Note: the PDK is modified. The flow below ran on IHP SG13G2 with a modified .lib file, in which the cells' delays, pin capacitances and power were randomly rescaled. The results are therefore not those of the original IHP SG13G2. The other PDK files (.lef, .gds, wire RC) are unchanged.

==> src/rtl/vend_pkg.sv <==
// vend_pkg: shared requester IDs and arbiter state type for the vending RAM port
package vend_pkg;
    localparam int NUM_REQ = 3;
    localparam int VEND    = 0;
    localparam int PAY     = 1;
    localparam int AUDIT   = 2;
    typedef enum logic [1:0] {IDLE, ACCESS, RDATA, LOCKED} arb_state_e;
endpackage

==> src/rtl/rr_picker.sv <==
// rr_picker: combinational round-robin pick, searching from last_grant+1 with wrap
module rr_picker #(
    parameter int N  = 3,
    parameter int IW = 2
) (
    input  logic [N-1:0]  req,
    input  logic [IW-1:0] last_grant,
    output logic [N-1:0]  win_oh,
    output logic [IW-1:0] win_idx
);
    int c;
    always_comb begin
        win_oh  = '0;
        win_idx = last_grant;
        c       = 0;
        // scan farthest-first so the nearest pending requester is assigned last
        for (int k = N; k >= 1; k--) begin
            c = int'(last_grant) + k;
            c = c >= N ? c - N : c;
            if (req[c]) begin
                win_oh  = N'(1) << c;
                win_idx = IW'(c);
            end
        end
    end
endmodule

==> src/rtl/ram_port_arbiter.sv <==
// ram_port_arbiter: round-robin arbiter sharing one RAM port among requesters, with atomic lock hold
module ram_port_arbiter
    import vend_pkg::*;
#(
    parameter int NUM_REQ    = vend_pkg::NUM_REQ,
    parameter int ADDR_WIDTH = 8,
    parameter int DATA_WIDTH = 16,
    parameter int LOCK_MAX   = 15
) (
    input  logic                          clk_sys,
    input  logic                          rst,
    input  logic [NUM_REQ-1:0]            req,
    input  logic [NUM_REQ-1:0]            lock,
    input  logic [NUM_REQ-1:0]            we,
    input  logic [NUM_REQ*ADDR_WIDTH-1:0] addr,
    input  logic [NUM_REQ*DATA_WIDTH-1:0] wdata,
    output logic [NUM_REQ-1:0]            gnt,
    output logic [NUM_REQ-1:0]            rvalid,
    output logic [DATA_WIDTH-1:0]         rdata,
    output logic [ADDR_WIDTH-1:0]         ram_addr,
    output logic [DATA_WIDTH-1:0]         ram_data,
    output logic                          ram_we,
    input  logic [DATA_WIDTH-1:0]         ram_q,
    output logic                          busy,
    output logic                          lock_err,
    output logic [15:0]                   contention_cnt
);
    localparam int IW = NUM_REQ > 1 ? $clog2(NUM_REQ) : 1;
    localparam int CW = $clog2(LOCK_MAX + 1);

    arb_state_e            state_q, state_d;
    logic [IW-1:0]         last_q, last_d, win_q, win_d, pick_idx, cap_idx;
    logic                  we_q, we_d, cap, multi, lock_win, err;
    logic [ADDR_WIDTH-1:0] addr_q, addr_d;
    logic [DATA_WIDTH-1:0] data_q, data_d;
    logic [CW-1:0]         lock_cnt_q, lock_cnt_d, cnt_inc;
    logic [15:0]           cont_q, cont_d;
    logic [NUM_REQ-1:0]    ign_q, ign_d, pick_oh, win_oh;

    rr_picker #(.N(NUM_REQ), .IW(IW)) u_pick (
        .req       (req),
        .last_grant(last_q),
        .win_oh    (pick_oh),
        .win_idx   (pick_idx)
    );

    assign win_oh   = NUM_REQ'(1) << win_q;
    // a forcibly released requester stays unlocked until it drops its lock input
    assign lock_win = lock[win_q] & ~ign_q[win_q];
    assign multi    = |(req & (req - NUM_REQ'(1)));
    assign cnt_inc  = lock_cnt_q + CW'(1);
    assign cap_idx  = state_q == LOCKED ? win_q : pick_idx;

    always_comb begin
        state_d    = state_q;
        last_d     = last_q;
        win_d      = win_q;
        we_d       = we_q;
        addr_d     = addr_q;
        data_d     = data_q;
        lock_cnt_d = lock_cnt_q;
        cont_d     = cont_q;
        ign_d      = ign_q & lock;
        cap        = 1'b0;
        err        = 1'b0;
        case (state_q)
            IDLE: begin
                cont_d = multi && cont_q != 16'hFFFF ? cont_q + 16'd1 : cont_q;
                if (|pick_oh) begin
                    cap        = 1'b1;
                    win_d      = pick_idx;
                    lock_cnt_d = '0;
                    state_d    = ACCESS;
                end
            end
            ACCESS: begin
                last_d  = win_q;
                state_d = !we_q ? RDATA : lock_win ? LOCKED : IDLE;
            end
            RDATA: state_d = lock_win ? LOCKED : IDLE;
            LOCKED: begin
                lock_cnt_d = cnt_inc;
                if (!lock_win) state_d = IDLE;
                else if (cnt_inc == CW'(LOCK_MAX)) begin
                    err     = 1'b1;
                    ign_d   = ign_d | win_oh;
                    state_d = IDLE;
                end else if (req[win_q]) begin
                    cap     = 1'b1;
                    state_d = ACCESS;
                end
            end
            default: state_d = IDLE;
        endcase
        if (cap) begin
            we_d   = we[cap_idx];
            addr_d = addr[cap_idx*ADDR_WIDTH +: ADDR_WIDTH];
            data_d = wdata[cap_idx*DATA_WIDTH +: DATA_WIDTH];
        end
    end

    always_ff @(posedge clk_sys) begin
        if (rst) begin
            state_q    <= IDLE;
            last_q     <= IW'(NUM_REQ - 1);
            win_q      <= '0;
            we_q       <= 1'b0;
            addr_q     <= '0;
            data_q     <= '0;
            lock_cnt_q <= '0;
            cont_q     <= '0;
            ign_q      <= '0;
        end else begin
            state_q    <= state_d;
            last_q     <= last_d;
            win_q      <= win_d;
            we_q       <= we_d;
            addr_q     <= addr_d;
            data_q     <= data_d;
            lock_cnt_q <= lock_cnt_d;
            cont_q     <= cont_d;
            ign_q      <= ign_d;
        end
    end

    // strobes are gated by rst so a reset in ACCESS/RDATA kills the write or read-valid at once
    assign gnt            = state_q == ACCESS && !rst ? win_oh : '0;
    assign rvalid         = state_q == RDATA && !rst ? win_oh : '0;
    assign ram_we         = state_q == ACCESS && we_q && !rst;
    assign busy           = state_q != IDLE && !rst;
    assign lock_err       = err && !rst;
    assign ram_addr       = addr_q;
    assign ram_data       = data_q;
    assign rdata          = ram_q;
    assign contention_cnt = cont_q;
endmodule
==> config.mk <==
export PLATFORM = ihp-sg13g2
export DESIGN_NAME = ram_port_arbiter
export DESIGN_NICKNAME = d
export VERILOG_FILES = /design/src/rtl/vend_pkg.sv /design/src/rtl/rr_picker.sv /design/src/rtl/ram_port_arbiter.sv
export SDC_FILE = /design/constraint.sdc
export NUM_CORES = 1
export LEC_CHECK = 0
export BUFFER_PORTS_ARGS = -buffer_cell sg13g2_buf_2
export CORE_ASPECT_RATIO = 1.5
export CORE_MARGIN = 25
export CORE_UTILIZATION = 50
export DETAILED_ROUTE_END_ITERATION = 8
export GPL_TIMING_DRIVEN = 0
export LIB_FILES = /design/modified/sg13g2_stdcell_typ_1p20V_25C.lib
export PLACE_DENSITY = 0.92
export SETUP_SLACK_MARGIN = 0.5
export SLEW_MARGIN = 30
export SYNTH_ARGS = -nofsm -noshare
export SYNTH_HDL_FRONTEND = slang
export SYNTH_SLANG_ARGS = --single-unit
==> constraint.sdc <==
create_clock -name clk_sys -period 2.5 [get_ports clk_sys]
set_clock_uncertainty 0.15 [all_clocks]
set_input_delay 0.5 -clock clk_sys [delete_from_list [all_inputs] [get_ports clk_sys]]
set_output_delay 0.5 -clock clk_sys [all_outputs]
set_load 0.01 [all_outputs]
==> ihp-sg13g2_excerpts/config.mk <==
# From ihp-sg13g2/config.mk (excerpt)
# A value set with ?= is a default, which the design's own settings replace.
export DONT_USE_CELLS += \
sg13g2_lgcp_1 \
sg13g2_sighold \
sg13g2_slgcp_1 \
sg13g2_dfrbp_2
export MIN_ROUTING_LAYER    ?= Metal2
export MAX_ROUTING_LAYER    ?= Metal5
==> ihp-sg13g2_excerpts/tech.lef <==
# From ihp-sg13g2/lef/sg13g2_tech.lef (excerpt)
LAYER Metal1
  TYPE ROUTING ;
  DIRECTION HORIZONTAL ;
  PITCH 0.42 ;
  WIDTH 0.16 ;
END Metal1
LAYER Metal2
  TYPE ROUTING ;
  DIRECTION VERTICAL ;
  PITCH 0.48 ;
  WIDTH 0.20 ;
END Metal2
LAYER Metal3
  TYPE ROUTING ;
  DIRECTION HORIZONTAL ;
  PITCH 0.42 ;
  WIDTH 0.20 ;
END Metal3
LAYER Metal4
  TYPE ROUTING ;
  DIRECTION VERTICAL ;
  PITCH 0.48 ;
  WIDTH 0.20 ;
END Metal4
LAYER Metal5
  TYPE ROUTING ;
  DIRECTION HORIZONTAL ;
  PITCH 0.42 ;
  WIDTH 0.20 ;
END Metal5
# From ihp-sg13g2/lef/sg13g2_stdcell.lef (excerpt)
SITE CoreSite
  CLASS CORE ;
  SIZE 0.48 BY 3.78 ;
END CoreSite
==> ihp-sg13g2_excerpts/setRC.tcl <==
# From ihp-sg13g2/setRC.tcl (excerpt)
# Resistance in kohm and capacitance in pF, per um of wire. Final timing uses extracted values instead.
set_layer_rc -layer Metal2 -resistance 2.53519E-03 -capacitance 1.69121E-04
set_layer_rc -layer Metal3 -resistance 1.54329E-03 -capacitance 1.82832E-04
set_layer_rc -layer Metal4 -resistance 6.31424E-04 -capacitance 1.66454E-04
set_layer_rc -layer Metal5 -resistance 6.84051E-04 -capacitance 8.57431E-05
set_wire_rc -signal -resistance 2.07259E-03 -capacitance 1.73072E-04
set_wire_rc -clock -resistance 2.48603E-03 -capacitance 1.44812E-04
==> ihp-sg13g2_excerpts/modified/cells.lib <==
/* Modified .lib (not the original IHP SG13G2 values) */
/* An excerpt, not the whole library; the values are the modified ones that the flow read. Cells:
   for some kinds of gate, the type with the most total area after synthesis of run 1. Some cells of
   the worst setup path after layout of run 1 are included. Some of that path's arcs have their
   delay table, with only the index points near the path's slews and loads. The other tables are
   samples, cut to their first index points. Other cells, attributes and tables are omitted. */
/* /design/modified/sg13g2_stdcell_typ_1p20V_25C.lib (modified) */
library (sg13g2_stdcell_typ_1p20V_25C) {
  delay_model : table_lookup;
  capacitive_load_unit (1,pf);
  leakage_power_unit : "1pW";
  time_unit : "1ns";
  voltage_unit : "1V";
  input_threshold_pct_fall : 50;
  input_threshold_pct_rise : 50;
  nom_voltage : 1.2;
  output_threshold_pct_fall : 50;
  output_threshold_pct_rise : 50;
  slew_lower_threshold_pct_fall : 20;
  slew_lower_threshold_pct_rise : 20;
  slew_upper_threshold_pct_fall : 80;
  slew_upper_threshold_pct_rise : 80;
  power_lut_template (POWER_7x7ds1) {
    variable_1 : input_transition_time;
    variable_2 : total_output_net_capacitance;
  }
  lu_table_template (TIMING_DELAY_7x7ds1) {
    variable_1 : input_net_transition;
    variable_2 : total_output_net_capacitance;
  }
  power_lut_template (passive_POWER_7x1ds1) {
    variable_1 : input_transition_time;
  }
  cell (sg13g2_a21oi_2) {
    area : 14.5152;
    pin (Y) {
      direction : "output";
      function : "!((A1*A2)+B1)";
      timing () {
        related_pin : "A2";
        timing_sense : negative_unate;
        timing_type : combinational;
        cell_rise (TIMING_DELAY_7x7ds1) {
          index_1 ("0.0186, 0.0966, 0.174");
          index_2 ("0.001, 0.0468");
          values ( \
            "0.0402864, 0.146721", \
            "0.0620534, 0.172896", \
            "0.0746827, 0.194886" \
          );
        }
      }
    }
    pin (A1) {
      direction : "input";
      capacitance : 0.00488295;
    }
    pin (A2) {
      direction : "input";
      capacitance : 0.00510744;
    }
    pin (B1) {
      direction : "input";
      capacitance : 0.00473769;
    }
  }
  cell (sg13g2_a221oi_1) {
    area : 14.5152;
    cell_leakage_power : 148.385;
    pin (Y) {
      direction : "output";
      function : "!((A1*A2)+(B1*B2)+C1)";
      internal_power () {
        related_pin : "C1";
        rise_power (POWER_7x7ds1) {
          index_1 ("0.0186, 0.0966, 0.174");
          index_2 ("0.001, 0.0234, 0.039");
          values ( \
            "0.00527376, 0.00571593, 0.0057174", \
            "0.005071, 0.00537774, 0.00542669", \
            "0.00526147, 0.00538475, 0.00534248" \
          );
        }
      }
    }
    pin (A1) {
      direction : "input";
      capacitance : 0.0024919;
    }
    pin (A2) {
      direction : "input";
      capacitance : 0.00252207;
    }
    pin (B1) {
      direction : "input";
      capacitance : 0.00245661;
    }
    pin (B2) {
      direction : "input";
      capacitance : 0.0025373;
    }
    pin (C1) {
      direction : "input";
      capacitance : 0.00239896;
    }
  }
  cell (sg13g2_and2_1) {
    area : 9.072;
    cell_leakage_power : 266.963;
    pin (X) {
      direction : "output";
      function : "(A*B)";
      timing () {
        related_pin : "A";
        timing_sense : positive_unate;
        timing_type : combinational;
        cell_rise (TIMING_DELAY_7x7ds1) {
          index_1 ("0.0186, 0.0966");
          index_2 ("0.001, 0.0234, 0.039");
          values ( \
            "0.0497231, 0.101311, 0.134089", \
            "0.0738654, 0.126184, 0.158904" \
          );
        }
      }
    }
    pin (A) {
      direction : "input";
      capacitance : 0.00261884;
    }
    pin (B) {
      direction : "input";
      capacitance : 0.0026122;
    }
  }
  cell (sg13g2_buf_1) {
    area : 7.2576;
    cell_leakage_power : 183.126;
    pin (X) {
      direction : "output";
      function : "A";
    }
    pin (A) {
      direction : "input";
      capacitance : 0.00278397;
    }
  }
  cell (sg13g2_buf_16) {
    area : 45.36;
    pin (X) {
      direction : "output";
      function : "A";
      timing () {
        related_pin : "A";
        timing_sense : positive_unate;
        timing_type : combinational;
        cell_rise (TIMING_DELAY_7x7ds1) {
          index_1 ("0.0186, 0.0966");
          index_2 ("0.001, 0.3744, 0.624");
          values ( \
            "0.0688426, 0.159829, 0.214024", \
            "0.11514, 0.207594, 0.261675" \
          );
        }
      }
    }
    pin (A) {
      direction : "input";
      capacitance : 0.0209714;
    }
  }
  cell (sg13g2_dfrbpq_1) {
    area : 48.9888;
    cell_leakage_power : 791.3;
    pin (Q) {
      direction : "output";
      function : "IQ";
    }
    pin (CLK) {
      direction : "input";
      capacitance : 0.00296356;
      internal_power () {
        rise_power (passive_POWER_7x1ds1) {
          index_1 ("0.0186, 0.0966, 0.174");
          values ( \
            "0.010384, 0.0100209, 0.0100457" \
          );
        }
      }
    }
    pin (D) {
      direction : "input";
      capacitance : 0.00151899;
    }
    pin (RESET_B) {
      direction : "input";
      capacitance : 0.00544273;
    }
    ff (IQ,IQN) {
      clear : "RESET_B'";
      clocked_on : "CLK";
      next_state : "D";
    }
  }
  cell (sg13g2_dfrbpq_2) {
    area : 50.8032;
    pin (Q) {
      direction : "output";
      function : "IQ";
      timing () {
        related_pin : "CLK";
        timing_sense : non_unate;
        timing_type : rising_edge;
        cell_rise (TIMING_DELAY_7x7ds1) {
          index_1 ("0.0186, 0.0966, 0.174");
          index_2 ("0.001, 0.0468");
          values ( \
            "0.125609, 0.179434", \
            "0.153771, 0.207589", \
            "0.173036, 0.226842" \
          );
        }
      }
    }
    pin (CLK) {
      direction : "input";
      capacitance : 0.00297359;
    }
    pin (D) {
      direction : "input";
      capacitance : 0.00152291;
    }
    pin (RESET_B) {
      direction : "input";
      capacitance : 0.00548987;
    }
    ff (IQ,IQN) {
      clear : "RESET_B'";
      clocked_on : "CLK";
      next_state : "D";
    }
  }
  cell (sg13g2_inv_1) {
    area : 5.4432;
    cell_leakage_power : 110.886;
    pin (Y) {
      direction : "output";
      function : "!(A)";
      timing () {
        related_pin : "A";
        timing_sense : negative_unate;
        timing_type : combinational;
        cell_rise (TIMING_DELAY_7x7ds1) {
          index_1 ("0.0966, 0.174, 0.3294");
          index_2 ("0.001, 0.0234, 0.039");
          values ( \
            "0.0549701, 0.175783, 0.237832", \
            "0.0682538, 0.222221, 0.291507", \
            "0.084801, 0.29406, 0.381451" \
          );
        }
      }
    }
    pin (A) {
      direction : "input";
      capacitance : 0.00255203;
    }
  }
  cell (sg13g2_mux2_1) {
    area : 18.144;
    cell_leakage_power : 270.973;
    pin (X) {
      direction : "output";
      function : "(!S*A0)+(S*A1)";
      timing () {
        related_pin : "A0";
        timing_sense : positive_unate;
        timing_type : combinational;
        cell_rise (TIMING_DELAY_7x7ds1) {
          index_1 ("0.0186, 0.0966");
          index_2 ("0.001, 0.0234");
          values ( \
            "0.0598771, 0.1134", \
            "0.0867929, 0.140568" \
          );
        }
      }
      internal_power () {
        related_pin : "S";
        rise_power (POWER_7x7ds1) {
          index_1 ("0.0186, 0.0966, 0.174");
          index_2 ("0.001, 0.0234, 0.039");
          values ( \
            "0.0122536, 0.0127674, 0.0128046", \
            "0.0121303, 0.0126181, 0.0126969", \
            "0.0120882, 0.0124804, 0.0125635" \
          );
        }
      }
    }
    pin (A0) {
      direction : "input";
      capacitance : 0.00228005;
    }
    pin (A1) {
      direction : "input";
      capacitance : 0.00236538;
    }
    pin (S) {
      direction : "input";
      capacitance : 0.00414125;
    }
  }
  cell (sg13g2_nand2_1) {
    area : 7.2576;
    cell_leakage_power : 113.744;
    pin (Y) {
      direction : "output";
      function : "!(A*B)";
    }
    pin (A) {
      direction : "input";
      capacitance : 0.00369399;
    }
    pin (B) {
      direction : "input";
      capacitance : 0.00381199;
    }
  }
  cell (sg13g2_nand3b_1) {
    area : 12.7008;
    pin (Y) {
      direction : "output";
      function : "!(!A_N*B*C)";
      timing () {
        related_pin : "B";
        timing_sense : negative_unate;
        timing_type : combinational;
        cell_fall (TIMING_DELAY_7x7ds1) {
          index_1 ("0.0186, 0.0966");
          index_2 ("0.001, 0.0234, 0.039");
          values ( \
            "0.0787241, 0.269388, 0.400043", \
            "0.113439, 0.316315, 0.447618" \
          );
        }
      }
    }
    pin (A_N) {
      direction : "input";
      capacitance : 0.00284488;
    }
    pin (B) {
      direction : "input";
      capacitance : 0.00380556;
    }
    pin (C) {
      direction : "input";
      capacitance : 0.003827;
    }
  }
  cell (sg13g2_nor2_1) {
    area : 7.2576;
    cell_leakage_power : 109.459;
    pin (Y) {
      direction : "output";
      function : "!(A+B)";
    }
    pin (A) {
      direction : "input";
      capacitance : 0.00258458;
    }
    pin (B) {
      direction : "input";
      capacitance : 0.0024812;
    }
  }
  cell (sg13g2_nor2b_1) {
    area : 9.072;
    pin (Y) {
      direction : "output";
      function : "!(A+!B_N)";
      timing () {
        related_pin : "B_N";
        timing_sense : positive_unate;
        timing_type : combinational;
        cell_rise (TIMING_DELAY_7x7ds1) {
          index_1 ("0.0186, 0.0966");
          index_2 ("0.001, 0.0234");
          values ( \
            "0.0553558, 0.156463", \
            "0.0811803, 0.182478" \
          );
        }
      }
    }
    pin (A) {
      direction : "input";
      capacitance : 0.00248496;
    }
    pin (B_N) {
      direction : "input";
      capacitance : 0.00192604;
    }
  }
  cell (sg13g2_o21ai_1) {
    area : 9.072;
    cell_leakage_power : 191.226;
    pin (Y) {
      direction : "output";
      function : "!((A1+A2)*B1)";
      timing () {
        related_pin : "A1";
        timing_sense : negative_unate;
        timing_type : combinational;
        cell_rise (TIMING_DELAY_7x7ds1) {
          index_1 ("0.0186, 0.0966, 0.174");
          index_2 ("0.001, 0.0234, 0.039");
          values ( \
            "0.0528048, 0.176665, 0.261477", \
            "0.0753252, 0.202265, 0.287301", \
            "0.0899684, 0.224174, 0.309521" \
          );
        }
      }
    }
    pin (A1) {
      direction : "input";
      capacitance : 0.00387728;
    }
    pin (A2) {
      direction : "input";
      capacitance : 0.00384169;
    }
    pin (B1) {
      direction : "input";
      capacitance : 0.00369107;
    }
  }
  cell (sg13g2_or2_1) {
    area : 9.072;
    cell_leakage_power : 150.512;
    pin (X) {
      direction : "output";
      function : "(A+B)";
      timing () {
        related_pin : "A";
        timing_sense : positive_unate;
        timing_type : combinational;
        cell_rise (TIMING_DELAY_7x7ds1) {
          index_1 ("0.0186, 0.0966, 0.174");
          index_2 ("0.001, 0.0234");
          values ( \
            "0.054112, 0.117447", \
            "0.0897892, 0.153627", \
            "0.112797, 0.177469" \
          );
        }
      }
    }
    pin (A) {
      direction : "input";
      capacitance : 0.00269094;
    }
    pin (B) {
      direction : "input";
      capacitance : 0.00250386;
    }
  }
  cell (sg13g2_tiehi) {
    area : 7.2576;
    cell_leakage_power : 54.0015;
    pin (L_HI) {
      direction : "output";
      function : "1";
    }
  }
  cell (sg13g2_xor2_1) {
    area : 14.5152;
    cell_leakage_power : 184.817;
    pin (X) {
      direction : "output";
      function : "(A^B)";
      timing () {
        related_pin : "A";
        timing_sense : non_unate;
        timing_type : combinational;
        cell_rise (TIMING_DELAY_7x7ds1) {
          index_1 ("0.0186, 0.0966");
          index_2 ("0.001, 0.0234, 0.039");
          values ( \
            "0.0528536, 0.1716, 0.25293", \
            "0.0786056, 0.20139, 0.282984" \
          );
        }
      }
    }
    pin (A) {
      direction : "input";
      capacitance : 0.00499838;
    }
    pin (B) {
      direction : "input";
      capacitance : 0.00446798;
    }
  }
}
The following results are with the modified .lib, not the original.
; ---- Word-level counts from Yosys, hierarchy flattened
; Cells that the tools add are included.
; W data, S select, Z words.
[totals]
input_bits = 99
output_inout_bits = 65
register_bits = 54
elab_cells = 110
[classes]
n_reduce_logical = 17
mux = 49
magnitude_cmp = 8
add_sub_neg = 9
n_eq_ne = 7
bitwise_logic = 5
shift = 6
[op_table]
columns = cell, count
row1 = $ge A32 B3 Y1 const B, 3
row2 = $lt A32 B4 Y1 const B, 3
row3 = $mux W32, 3
row4 = $shl A1 B32 Y3 const A, 3
row5 = $sub A32 B3 Y32 const B, 3
row6 = $shiftx A48 B7 Y16, 1
row7 = $mux W3, 8
row8 = $shiftx A24 B6 Y8, 1
row9 = $mux W2, 10
row10 = $mux W1, 17
row11 = $add A16 B1 Y16 const B, 1
row12 = $ne A16 B16 Y1 const B, 1
row13 = $bmux W1 S2, 7
row14 = $pmux W2 S4, 1
row15 = $pmux W4 S2, 1
row16 = $reduce_and A2 Y1, 4
row17 = $logic_and A1 B1 Y1, 7
row18 = $add A2 B2 Y3 const B, 2
row19 = $and A3 B3 Y3, 2
row20 = $lt A2 B3 Y1 const B, 2
row21 = $reduce_or A3 Y1, 2
row22 = $add A4 B1 Y4 const B, 1
row23 = $eq A2 B2 Y1 const B, 2
row24 = $eq A4 B4 Y1 const B, 1
row25 = 14 further kinds, 15

; ---- Depth between registers and ports, before layout
; Gate-level depths: netlist of run 1.
[logic_depth]
word_depth = 12
mapped_depth = 9
depth_no_buf = 6

; ---- Cells and area by module
; Synthesis of run 1 repeated with hierarchy kept, for this count alone.
[unflattened]
hier_cells = 375
area_unflattened_um2 = 6057.2
[modules_own_cells]
columns = module, n_inst, cells_each, seq_area_each_um2, area_per_inst_um2
row1 = ram_port_arbiter, 1, 356, 2645.4, 5897.6
row2 = rr_picker, 1, 19, 0.0, 159.6

; ---- Least setup slack after synthesis of run 1
; No wires, ideal clock.
[synth_timing]
kind = input-to-output
startpoint = input port lock[0]
endpoint = output port lock_err
stages = 5
arrival_time_ps = 1121
slack_ps = 729
path_buffers = 0
required_time_ps = 1850
cell_sequence = nor2b_1 -> nand2b_1 -> a21oi_1 -> nand3b_1 -> inv_1
[synth_between]
elab_chain_len = 6
[synth_rtl]
columns = item, line
row1 = from (decl), ram_port_arbiter.sv:13  ; input logic [NUM_REQ-1:0] lock,
row2 = $bmux W1 S2, ram_port_arbiter.sv:49  ; assign lock_win = lock[win_q] & ~ign_q[win_q];
row3 = $mux W1 (implied by the code), ram_port_arbiter.sv:49
row4 = $and A1 B1 Y1, ram_port_arbiter.sv:49
row5 = $mux W1, ram_port_arbiter.sv:83  ; if (!lock_win) state_d = IDLE;
row6 = $mux W1, ram_port_arbiter.sv:66  ; case (state_q)
row7 = $logic_and A1 B1 Y1, ram_port_arbiter.sv:131  ; assign lock_err = err && !rst;
row8 = to (decl), ram_port_arbiter.sv:25  ; output logic lock_err,
; No other way between the ends. The select of a mux whose other input is x is not followed.

; ---- Final worst setup path of run 1
[layout_timing]
startpoint = register win_q[0]
endpoint = output port lock_err
[layout_between]
elab_chain_len = 7
word_cells_on_any_way = 9
cone_classes = mux: 6 / bitwise: 2 / reduce/logical: 1
[layout_rtl]
columns = item, line
row1 = from (decl), ram_port_arbiter.sv:32  ; logic [IW-1:0] last_q, last_d, win_q, win_d, pick_idx, cap_idx;
row2 = from (signal assigned), ram_port_arbiter.sv:116  ; win_q <= win_d;
row3 = $bmux W1 S2, ram_port_arbiter.sv:49
row4 = $mux W1 (implied by the code), ram_port_arbiter.sv:49
row5 = $not A1 Y1, ram_port_arbiter.sv:49
row6 = $and A1 B1 Y1 (*), ram_port_arbiter.sv:49
row7 = $mux W1 (*), ram_port_arbiter.sv:83
row8 = $mux W1 (*), ram_port_arbiter.sv:66
row9 = $logic_and A1 B1 Y1 (*), ram_port_arbiter.sv:131
; Every way passes the cells marked *; elsewhere a longest branch is shown, timed or not. The select of a mux whose other input is x is not followed.

; ---- Cells and area after synthesis of run 1, for the excerpt's cell types
[synth_cells_by_type]
columns = lib_cell, count, total_area_um2
row1 = dfrbpq_1, 54, 2645.4
row2 = mux2_1, 27, 489.9
row3 = a221oi_1, 28, 406.4
row4 = nor2_1, 55, 399.2
row5 = buf_1, 25, 181.4
row6 = nand2_1, 20, 145.2
row7 = xor2_1, 9, 130.6
row8 = o21ai_1, 12, 108.9
row9 = nor2b_1, 11, 99.8
row10 = nand3b_1, 6, 76.2
row11 = or2_1, 8, 72.6
row12 = and2_1, 6, 54.4
row13 = inv_1, 7, 38.1
row14 = tiehi, 1, 7.3
row15 = other types (17), 97, 1005.0
row16 = all cells, 366, 5860.3

; ---- Slew, load and delay along the final worst setup path of run 1
; Loads are pin plus wire capacitance. Wire resistance can move a delay away from a plain table lookup.
[layout_launch]
kind = reg-to-output
launch_clk_at_ns = 0.3141
[layout_arcs]
columns = lib_cell, pins, edge_in_out, wire_delay_in_ns, input_slew_ns, output_load_pF, cell_delay_ns, t_out_ns
row1 = dfrbpq_2, CLK to Q, rise to rise, 0.0000, 0.0620, 0.0197, 0.1631, 0.4772
row2 = buf_8, A to X, rise to rise, 0.0003, 0.0392, 0.0299, 0.0948, 0.5723
row3 = buf_16, A to X, rise to rise, 0.0005, 0.0349, 0.0138, 0.0816, 0.6545
row4 = nor2b_1, B_N to Y, rise to rise, 0.0001, 0.0225, 0.0076, 0.0863, 0.7409
row5 = a22oi_1, A1 to Y, rise to fall, 0.0001, 0.0625, 0.0166, 0.1046, 0.8456
row6 = a21oi_2, A2 to Y, fall to rise, 0.0004, 0.0947, 0.0094, 0.0817, 0.9277
row7 = nand3b_1, B to Y, rise to fall, 0.0001, 0.0732, 0.0107, 0.1889, 1.1167
row8 = inv_1, A to Y, fall to rise, 0.0002, 0.1591, 0.0037, 0.0833, 1.2001
row9 = buf_2, A to X, rise to rise, 0.0000, 0.0656, 0.0167, 0.1265, 1.3266
[layout_path_end]
arrival_time_ns = 1.3269
required_time_ns = 1.8500
slack_ns = 0.5231

The following results are with the modified .lib, not the original.
==> results of run 1 <==
[worst paths after layout]
kind	start	to	slack, ns	depth (start not counted)
worst max-delay path	win_q[0]	lock_err	0.52	8
worst min-delay path	ram_addr[0]	ram_addr[0]	0.08	2
worst max register to register	state_q[1]	ram_data[8]	0.71	11
worst min register to register	ram_addr[0]	ram_addr[0]	0.08	2
[what timing repair did]
item | 4_1_cts | 5_1_grt
endpoints found under the hold margin | 0 | 0
pin swaps | 2 | 3
setup buffers | 3 | 6
gates resized for setup | 6 | 8
setup endpoints to repair | 1 | 5
[routing by layer]
metal | vias to the layer above | global-route usage | share of wire
Metal5 | - | 0 | 0
Metal1 | 1751 | - | -
Metal2 | 1577 | 0.238 | 0.54
Metal4 | 0 | 0.00197 | 0.053
Metal3 | 154 | 0.127 | 0.41
[placed cells by master, fill, tap and decap left out, types with 6 or more instances in the layout]
cell type / instances
and2_1: 6
nor2_1: 55
mux2_1: 27
dfrbpq_1: 52
nor2b_1: 10
buf_1: 49
or2_1: 8
nand3b_1: 6
tiehi: 54
nor3_1: 30
nand4_1: 7
nand2_1: 19
inv_1: 7
o21ai_1: 12
buf_4: 13
buf_2: 160
xor2_1: 9
a221oi_1: 28
a21oi_1: 15
[kinds of logic after synthesis]
group                     count (synthesis)
AOI/OAI and AO/OA                        63
xor gates and xnor gates                 13
buffers and inverters                    48
DFF                                      54
muxes                                    27
other                                     1
and+or+nand+nor                         160
[power by group]
group          switching [W]  internal [W]
clock network       0.000190      0.000143
logic               0.000288      0.000303
registers          0.0000513       0.00122
total               0.000530       0.00167
[flip-flops by register name (all words and copies together), names as in the netlist]
| signal | flops |
|---|---|
| lock_cnt_q | 4 |
| ign_q | 3 |
| ram_data | 16 |
| last_q | 2 |
| we_q | 1 |
| contention_cnt | 16 |
| state_q | 2 |
| ram_addr | 8 |
| win_q | 2 |
[critical path: cells and delay by family (launching register included)]
kind | cells | cell delay [ns]
AOI/OAI and AO/OA | 2 | 0.18
buffers and inverters | 4 | 0.38
DFF | 1 | 0.16
and+or+nand+nor | 2 | 0.28
[metrics by stage]
step	utilization	cell area [um^2]
floorplan	-	6250
global placement	0.671	7580
detailed placement	0.683	7710
CTS	0.702	7920
global route	0.709	8010
finish	0.709	8010
[final cells by class]
cell class                      instances  area, um^2  area share
Inverter                                8        45.4     0.00567
Clock buffer                           11         149      0.0186
Timing Repair Buffer                  174        1580       0.197
Multi-Input combinational cell        263        2830       0.354
Sequential cell                        54        2650       0.331
Buffer                                 40         363      0.0453
Tie cell                               54         392      0.0489
==> flow_metrics.py, run 1 <==
metrics = {
    "status": {
        "outcome": "completed",
    },
    "timing": {
        "drv_fanout": 0,
        "min_period_over_period": 0.791,
        "tightestPinTransition_ns": 0.290,
        "holdWs_ns": 0.0799,
        "max_freq_ghz": 0.506,
        "fin_crit_ns": 1.98,
        "setup_ws_ns": 0.523,
        "finalMaxSlewViolations": 0,
        "setup_viol": 0,
        "finalHoldViolations": 0,
        "relSlewSlack": 0.884,
        "rsz0062_at_grt": "true",
        "fin_setup_tns_ns": 0,
    },
    "logic_synthesis": {
        "synth_common_cells": "nor2_1 (55), dfrbpq_1 (54), nor3_1 (30), a221oi_1 (28), mux2_1 (27)",
        "netlist_area_mm2": 0.00586,
        "yosysUniqueCellTypes": 31,
        "synth_compound_area_frac": 0.126,
        "netlist_top_cells_area": "dfrbpq_1 (45%), mux2_1 (8.4%), a221oi_1 (6.9%)",
        "yosys_warnings": 1,
        "synth_comb_area_leader": "simple AND/OR/NAND/NOR gates",
        "yosys-mux-area-fraction": 0.0836,
        "ys_seq_area_frac": 0.451,
        "syn-instance-count": 366,
        "synth_area_leader_cell": "dfrbpq_1",
        "yosys.area_share.simple": 0.238,
        "synth-xor-area-share": 0.0322,
        "post-synth-top-area-fraction": 0.451,
        "synth_ff_type": "dfrbpq_1",
        "ys_seq_elements": 54,
        "synth_area_per_cell_um2": 16.0,
        "yosysMostFrequentCell": "nor2_1",
    },
    "floorplanning": {
        "chipHeight_um": 183,
        "core_mm2": 0.0113,
        "io_pins": 164,
        "rows": 34,
        "taps": 0,
        "start_util": 0.519,
        "die_w_um": 138,
        "die_area_mm2": 0.0253,
    },
    "finish": {
        "drive_gt1_frac": 0.305,
        "fillCellCount": 520,
        "synthToLayoutAreaGrowth_pct": 36.6,
        "antennaDiodeCount": 0,
        "finalNonFillerCells": 604,
        "finish.net_count": 703,
    },
    "placed_design": {
        "pre_cts_ws_ns": 0.352,
        "dp_hpwl_um": 14200,
        "place_inst": 584,
        "io_buffers": 147,
        "gp_congestion": 0.623,
    },
    "power_and_ir_drop": {
        "p_leak_nw": 296,
        "total_power_w": 0.00220,
        "power.density_mw_per_mm2": 274,
        "vdd_drop_max_mv": 3.17,
    },
    "global_route": {
        "grt_pass1_vias": 3464,
        "grt_first_pass_wirelength_um": 24700,
        "grt_max_degree": 9,
        "overflow": 0,
        "antenna_found_initial": 0,
        "grt_use_total": 0.0885,
    },
    "critical_path": {
        "path_max_fanout": 3,
        "crit_arrival_ns": 1.33,
        "cp-end-kind": "output port",
        "cp_slowest_stage_delay_ns": 0.19,
        "crit_path_cell_trace": "buf_8 -> buf_16 -> nor2b_1 -> a22oi_1 -> a21oi_2 -> nand3b_1 -> inv_1 -> buf_2",
        "slowest_stage": "nand3b_1",
        "crit_type": "register to output port",
        "required_ns": 1.85,
        "start_kind": "register",
    },
    "drt": {
        "ant_nets": 0,
        "wl_metal3_um": 6890,
        "wl_metal2_um": 9060,
        "route.detailed.wl_per_inst_um": 27.9,
        "num_vias": 3482,
        "wl_metal4_um": 884,
        "drt_iter0_drc": 260,
        "drt-total-wl_um": 16800,
        "route.detailed.drc": 0,
        "firstDrtPassIters": 4,
        "via_per_inst": 5.76,
    },
    "cts": {
        "clock_sinks": 54,
        "htreeDepth": 3,
        "cts_tree": "done",
        "clk_latency_ns": 0.32,
        "root_buffer": "buf_4",
        "hold_buffers": 0,
        "cts_made_buffers": 9,
        "path_clk_slew_ns": 0.06,
        "clock_path_buffers": 2,
    },
    "run": {
        "cap_viol_max_count": 0,
    },
    "hold_path": {
        "hold_path_class": "register to register",
    },
}
(Power assumes the default switching activity.)
==> run 2, diff against run 1 <==
--- a/config.mk
+++ b/config.mk
@@ -8,11 +8,11 @@
 export BUFFER_PORTS_ARGS = -buffer_cell sg13g2_buf_2
 export CORE_ASPECT_RATIO = 1.5
 export CORE_MARGIN = 25
-export CORE_UTILIZATION = 50
+export CORE_UTILIZATION = 49
 export DETAILED_ROUTE_END_ITERATION = 8
 export GPL_TIMING_DRIVEN = 0
 export LIB_FILES = /design/modified/sg13g2_stdcell_typ_1p20V_25C.lib
-export PLACE_DENSITY = 0.92
+export PLACE_DENSITY = 0.9
 export SETUP_SLACK_MARGIN = 0.5
 export SLEW_MARGIN = 30
 export SYNTH_ARGS = -nofsm -noshare
==> constraint.sdc (replaced) <==
create_clock -name clk_sys -period 2.05 [get_ports clk_sys]
set_clock_uncertainty 0.15 [all_clocks]
set_input_delay 0.41 -clock clk_sys [delete_from_list [all_inputs] [get_ports clk_sys]]
set_output_delay 0.41 -clock clk_sys [all_outputs]
set_load 0.01 [all_outputs]
The following results are with the modified .lib, not the original.
==> run 2 against run 1 <==
  * Via count rose by 9.6%
  * Worst setup slack got worse by 0.42 ns
  * Combinational power rose by 79%
  * Final cell count rose by 3.5%
  * Sequential share of layout area fell by 3.1 points
  * Wire length rose by 20%
==> flow_metrics.py, run 2 (same netlist as run 1, synthesis figures left out) <==
metrics = {
    "status": {
        "outcome": "completed",
    },
    "critical_path": {
        "crit_type": "register to register",
        "start_kind": "register",
        "crit_arrival_ns": 2.02,
        "required_ns": 2.12,
        "startpoint": "win_q[0]",
        "r2r_start": "win_q[0]",
        "path_max_fanout": 8,
        "cp-end-kind": "register",
    },
    "timing": {
        "fin_setup_tns_ns": 0,
        "relSlewSlack": 0.878,
        "finalMaxSlewViolations": 0,
        "max_freq_ghz": 0.513,
        "fin_crit_ns": 1.95,
        "rsz0062_at_grt": "true",
        "setup_viol": 0,
        "tightestPinTransition_ns": 0.305,
        "drv_fanout": 0,
        "finalHoldViolations": 0,
        "setup_ws_ns": 0.0994,
        "min_period_over_period": 0.951,
    },
    "cts": {
        "clock_path_buffers": 2,
        "path_clk_slew_ns": 0.07,
        "clock_sinks": 54,
        "cts_tree": "done",
        "clk_latency_ns": 0.32,
        "hold_buffers": 0,
        "root_buffer": "buf_4",
        "htreeDepth": 3,
        "cts_made_buffers": 9,
    },
    "finish": {
        "multi_input_area_mm2": 0.00303,
        "drive_gt1_frac": 0.379,
        "regArea_mm2": 0.00265,
        "final_cell_mix": "buf_2 (154), buf_1 (56), tiehi (54)",
        "antennaDiodeCount": 0,
        "synthToLayoutAreaGrowth_pct": 51.0,
        "layout_commonest_cell": "buf_2",
        "finish.net_count": 724,
        "finalNonFillerCells": 625,
        "fillCellCount": 449,
    },
    "power_and_ir_drop": {
        "p_int_w": 0.00225,
        "vdd_drop_max_mv": 5.02,
        "clkPwrFrac": 0.137,
        "power.density_mw_per_mm2": 343,
        "combPwrFrac": 0.350,
        "p_switching_w": 0.000787,
        "swShare": 0.259,
        "p_leak_nw": 320,
        "pwr-share-seq": 0.513,
    },
    "drt": {
        "firstDrtPassIters": 5,
        "ant_nets": 0,
        "num_vias": 3816,
        "route.detailed.wl_per_inst_um": 32.3,
        "drt-total-wl_um": 20200,
        "via_per_inst": 6.11,
        "drt_iter0_drc": 303,
        "route.detailed.drc": 0,
    },
    "global_route": {
        "antenna_found_initial": 0,
        "grt_first_pass_wirelength_um": 27800,
        "grt_pass1_vias": 3707,
        "grt_max_degree": 9,
        "overflow": 0,
        "grt_use_total": 0.100,
    },
    "floorplanning": {
        "die_w_um": 139,
        "taps": 0,
        "rows": 35,
        "start_util": 0.499,
        "chipHeight_um": 184,
        "die_area_mm2": 0.0256,
        "io_pins": 164,
        "core_mm2": 0.0117,
    },
    "hold_path": {
        "hold_path_class": "register to register",
        "min_from": "ram_addr[1]",
    },
    "placed_design": {
        "gp_congestion": 0.610,
        "place_inst": 584,
        "dp_hpwl_um": 14100,
        "io_buffers": 147,
        "pre_cts_ws_ns": 0.0664,
    },
    "run": {
        "cap_viol_max_count": 0,
    },
}
-- run 2: cell type report --
type,instances,area share
Multi-Input combinational cell,263,0.342
Sequential cell,54,0.300
Timing Repair Buffer,195,0.233
Buffer,40,0.0588
Tie cell,54,0.0443
Clock buffer,11,0.0168
Inverter,8,0.00533
-- run 2: path summary, 6_finish.rpt --
check / end / slack [ns] / depth (start not counted)
setup / recovery: ram_addr[6] / 0.1 / 17
hold / removal: ram_addr[1] / 0.08 / 2
setup reg to reg: ram_addr[6] / 0.1 / 17
hold reg to reg: ram_addr[1] / 0.08 / 2
-- run 2: per-layer routing --
metal	up-vias	track usage	wire length, um
Metal1	1799	-	-
Metal4	10	0.0134	2030
Metal3	255	0.139	7870
Metal5	-	0	34
Metal2	1752	0.265	10300
-- run 2: power by group through the flow --
stage / Sequential (W) / Clock, W / Combinational [W]
2_1_floorplan: 0.00158 / 0 / 0.000401
3_3_place_gp: 0.00156 / 0 / 0.000648
3_5_place_dp: 0.00157 / 0 / 0.000690
4_1_cts: 0.00155 / 0.000418 / 0.000882
5_1_grt: 0.00157 / 0.000462 / 0.00112
6_report: 0.00156 / 0.000416 / 0.00106
-- run 2: through the flow --
stage          total power, W  utilization  hold WS (ns)  instance area [um^2]
6_report              0.00304        0.753        0.0826                  8850
3_5_place_dp          0.00226        0.657        0.0675                  7720
5_1_grt               0.00315        0.753        0.0890                  8850
2_1_floorplan         0.00198            -        0.0639                  6250
4_1_cts               0.00285        0.723        0.0824                  8500
3_3_place_gp          0.00221        0.646        0.0645                  7590
-- run 2: worst max-delay path, cell delays in order, from the launching register on --
cell,delay [ns]
dfrbpq_2,0.16
buf_8,0.09
buf_16,0.08
nor2b_2,0.07
a22oi_1,0.09
a21oi_2,0.09
buf_1,0.11
buf_1,0.08
buf_1,0.08
buf_2,0.09
buf_1,0.09
buf_2,0.11
a21oi_2,0.08
buf_8,0.13
buf_16,0.10
buf_16,0.09
a221oi_1,0.11
nor3_2,0.05
-- run 2: what timing repair did --
| action | 4_1_cts | 5_1_grt |
|---|---|---|
| pin swaps | 23 | 16 |
| setup buffers | 22 | 8 |
| resized for setup | 62 | 34 |
| setup endpoints to repair | 27 | 39 |
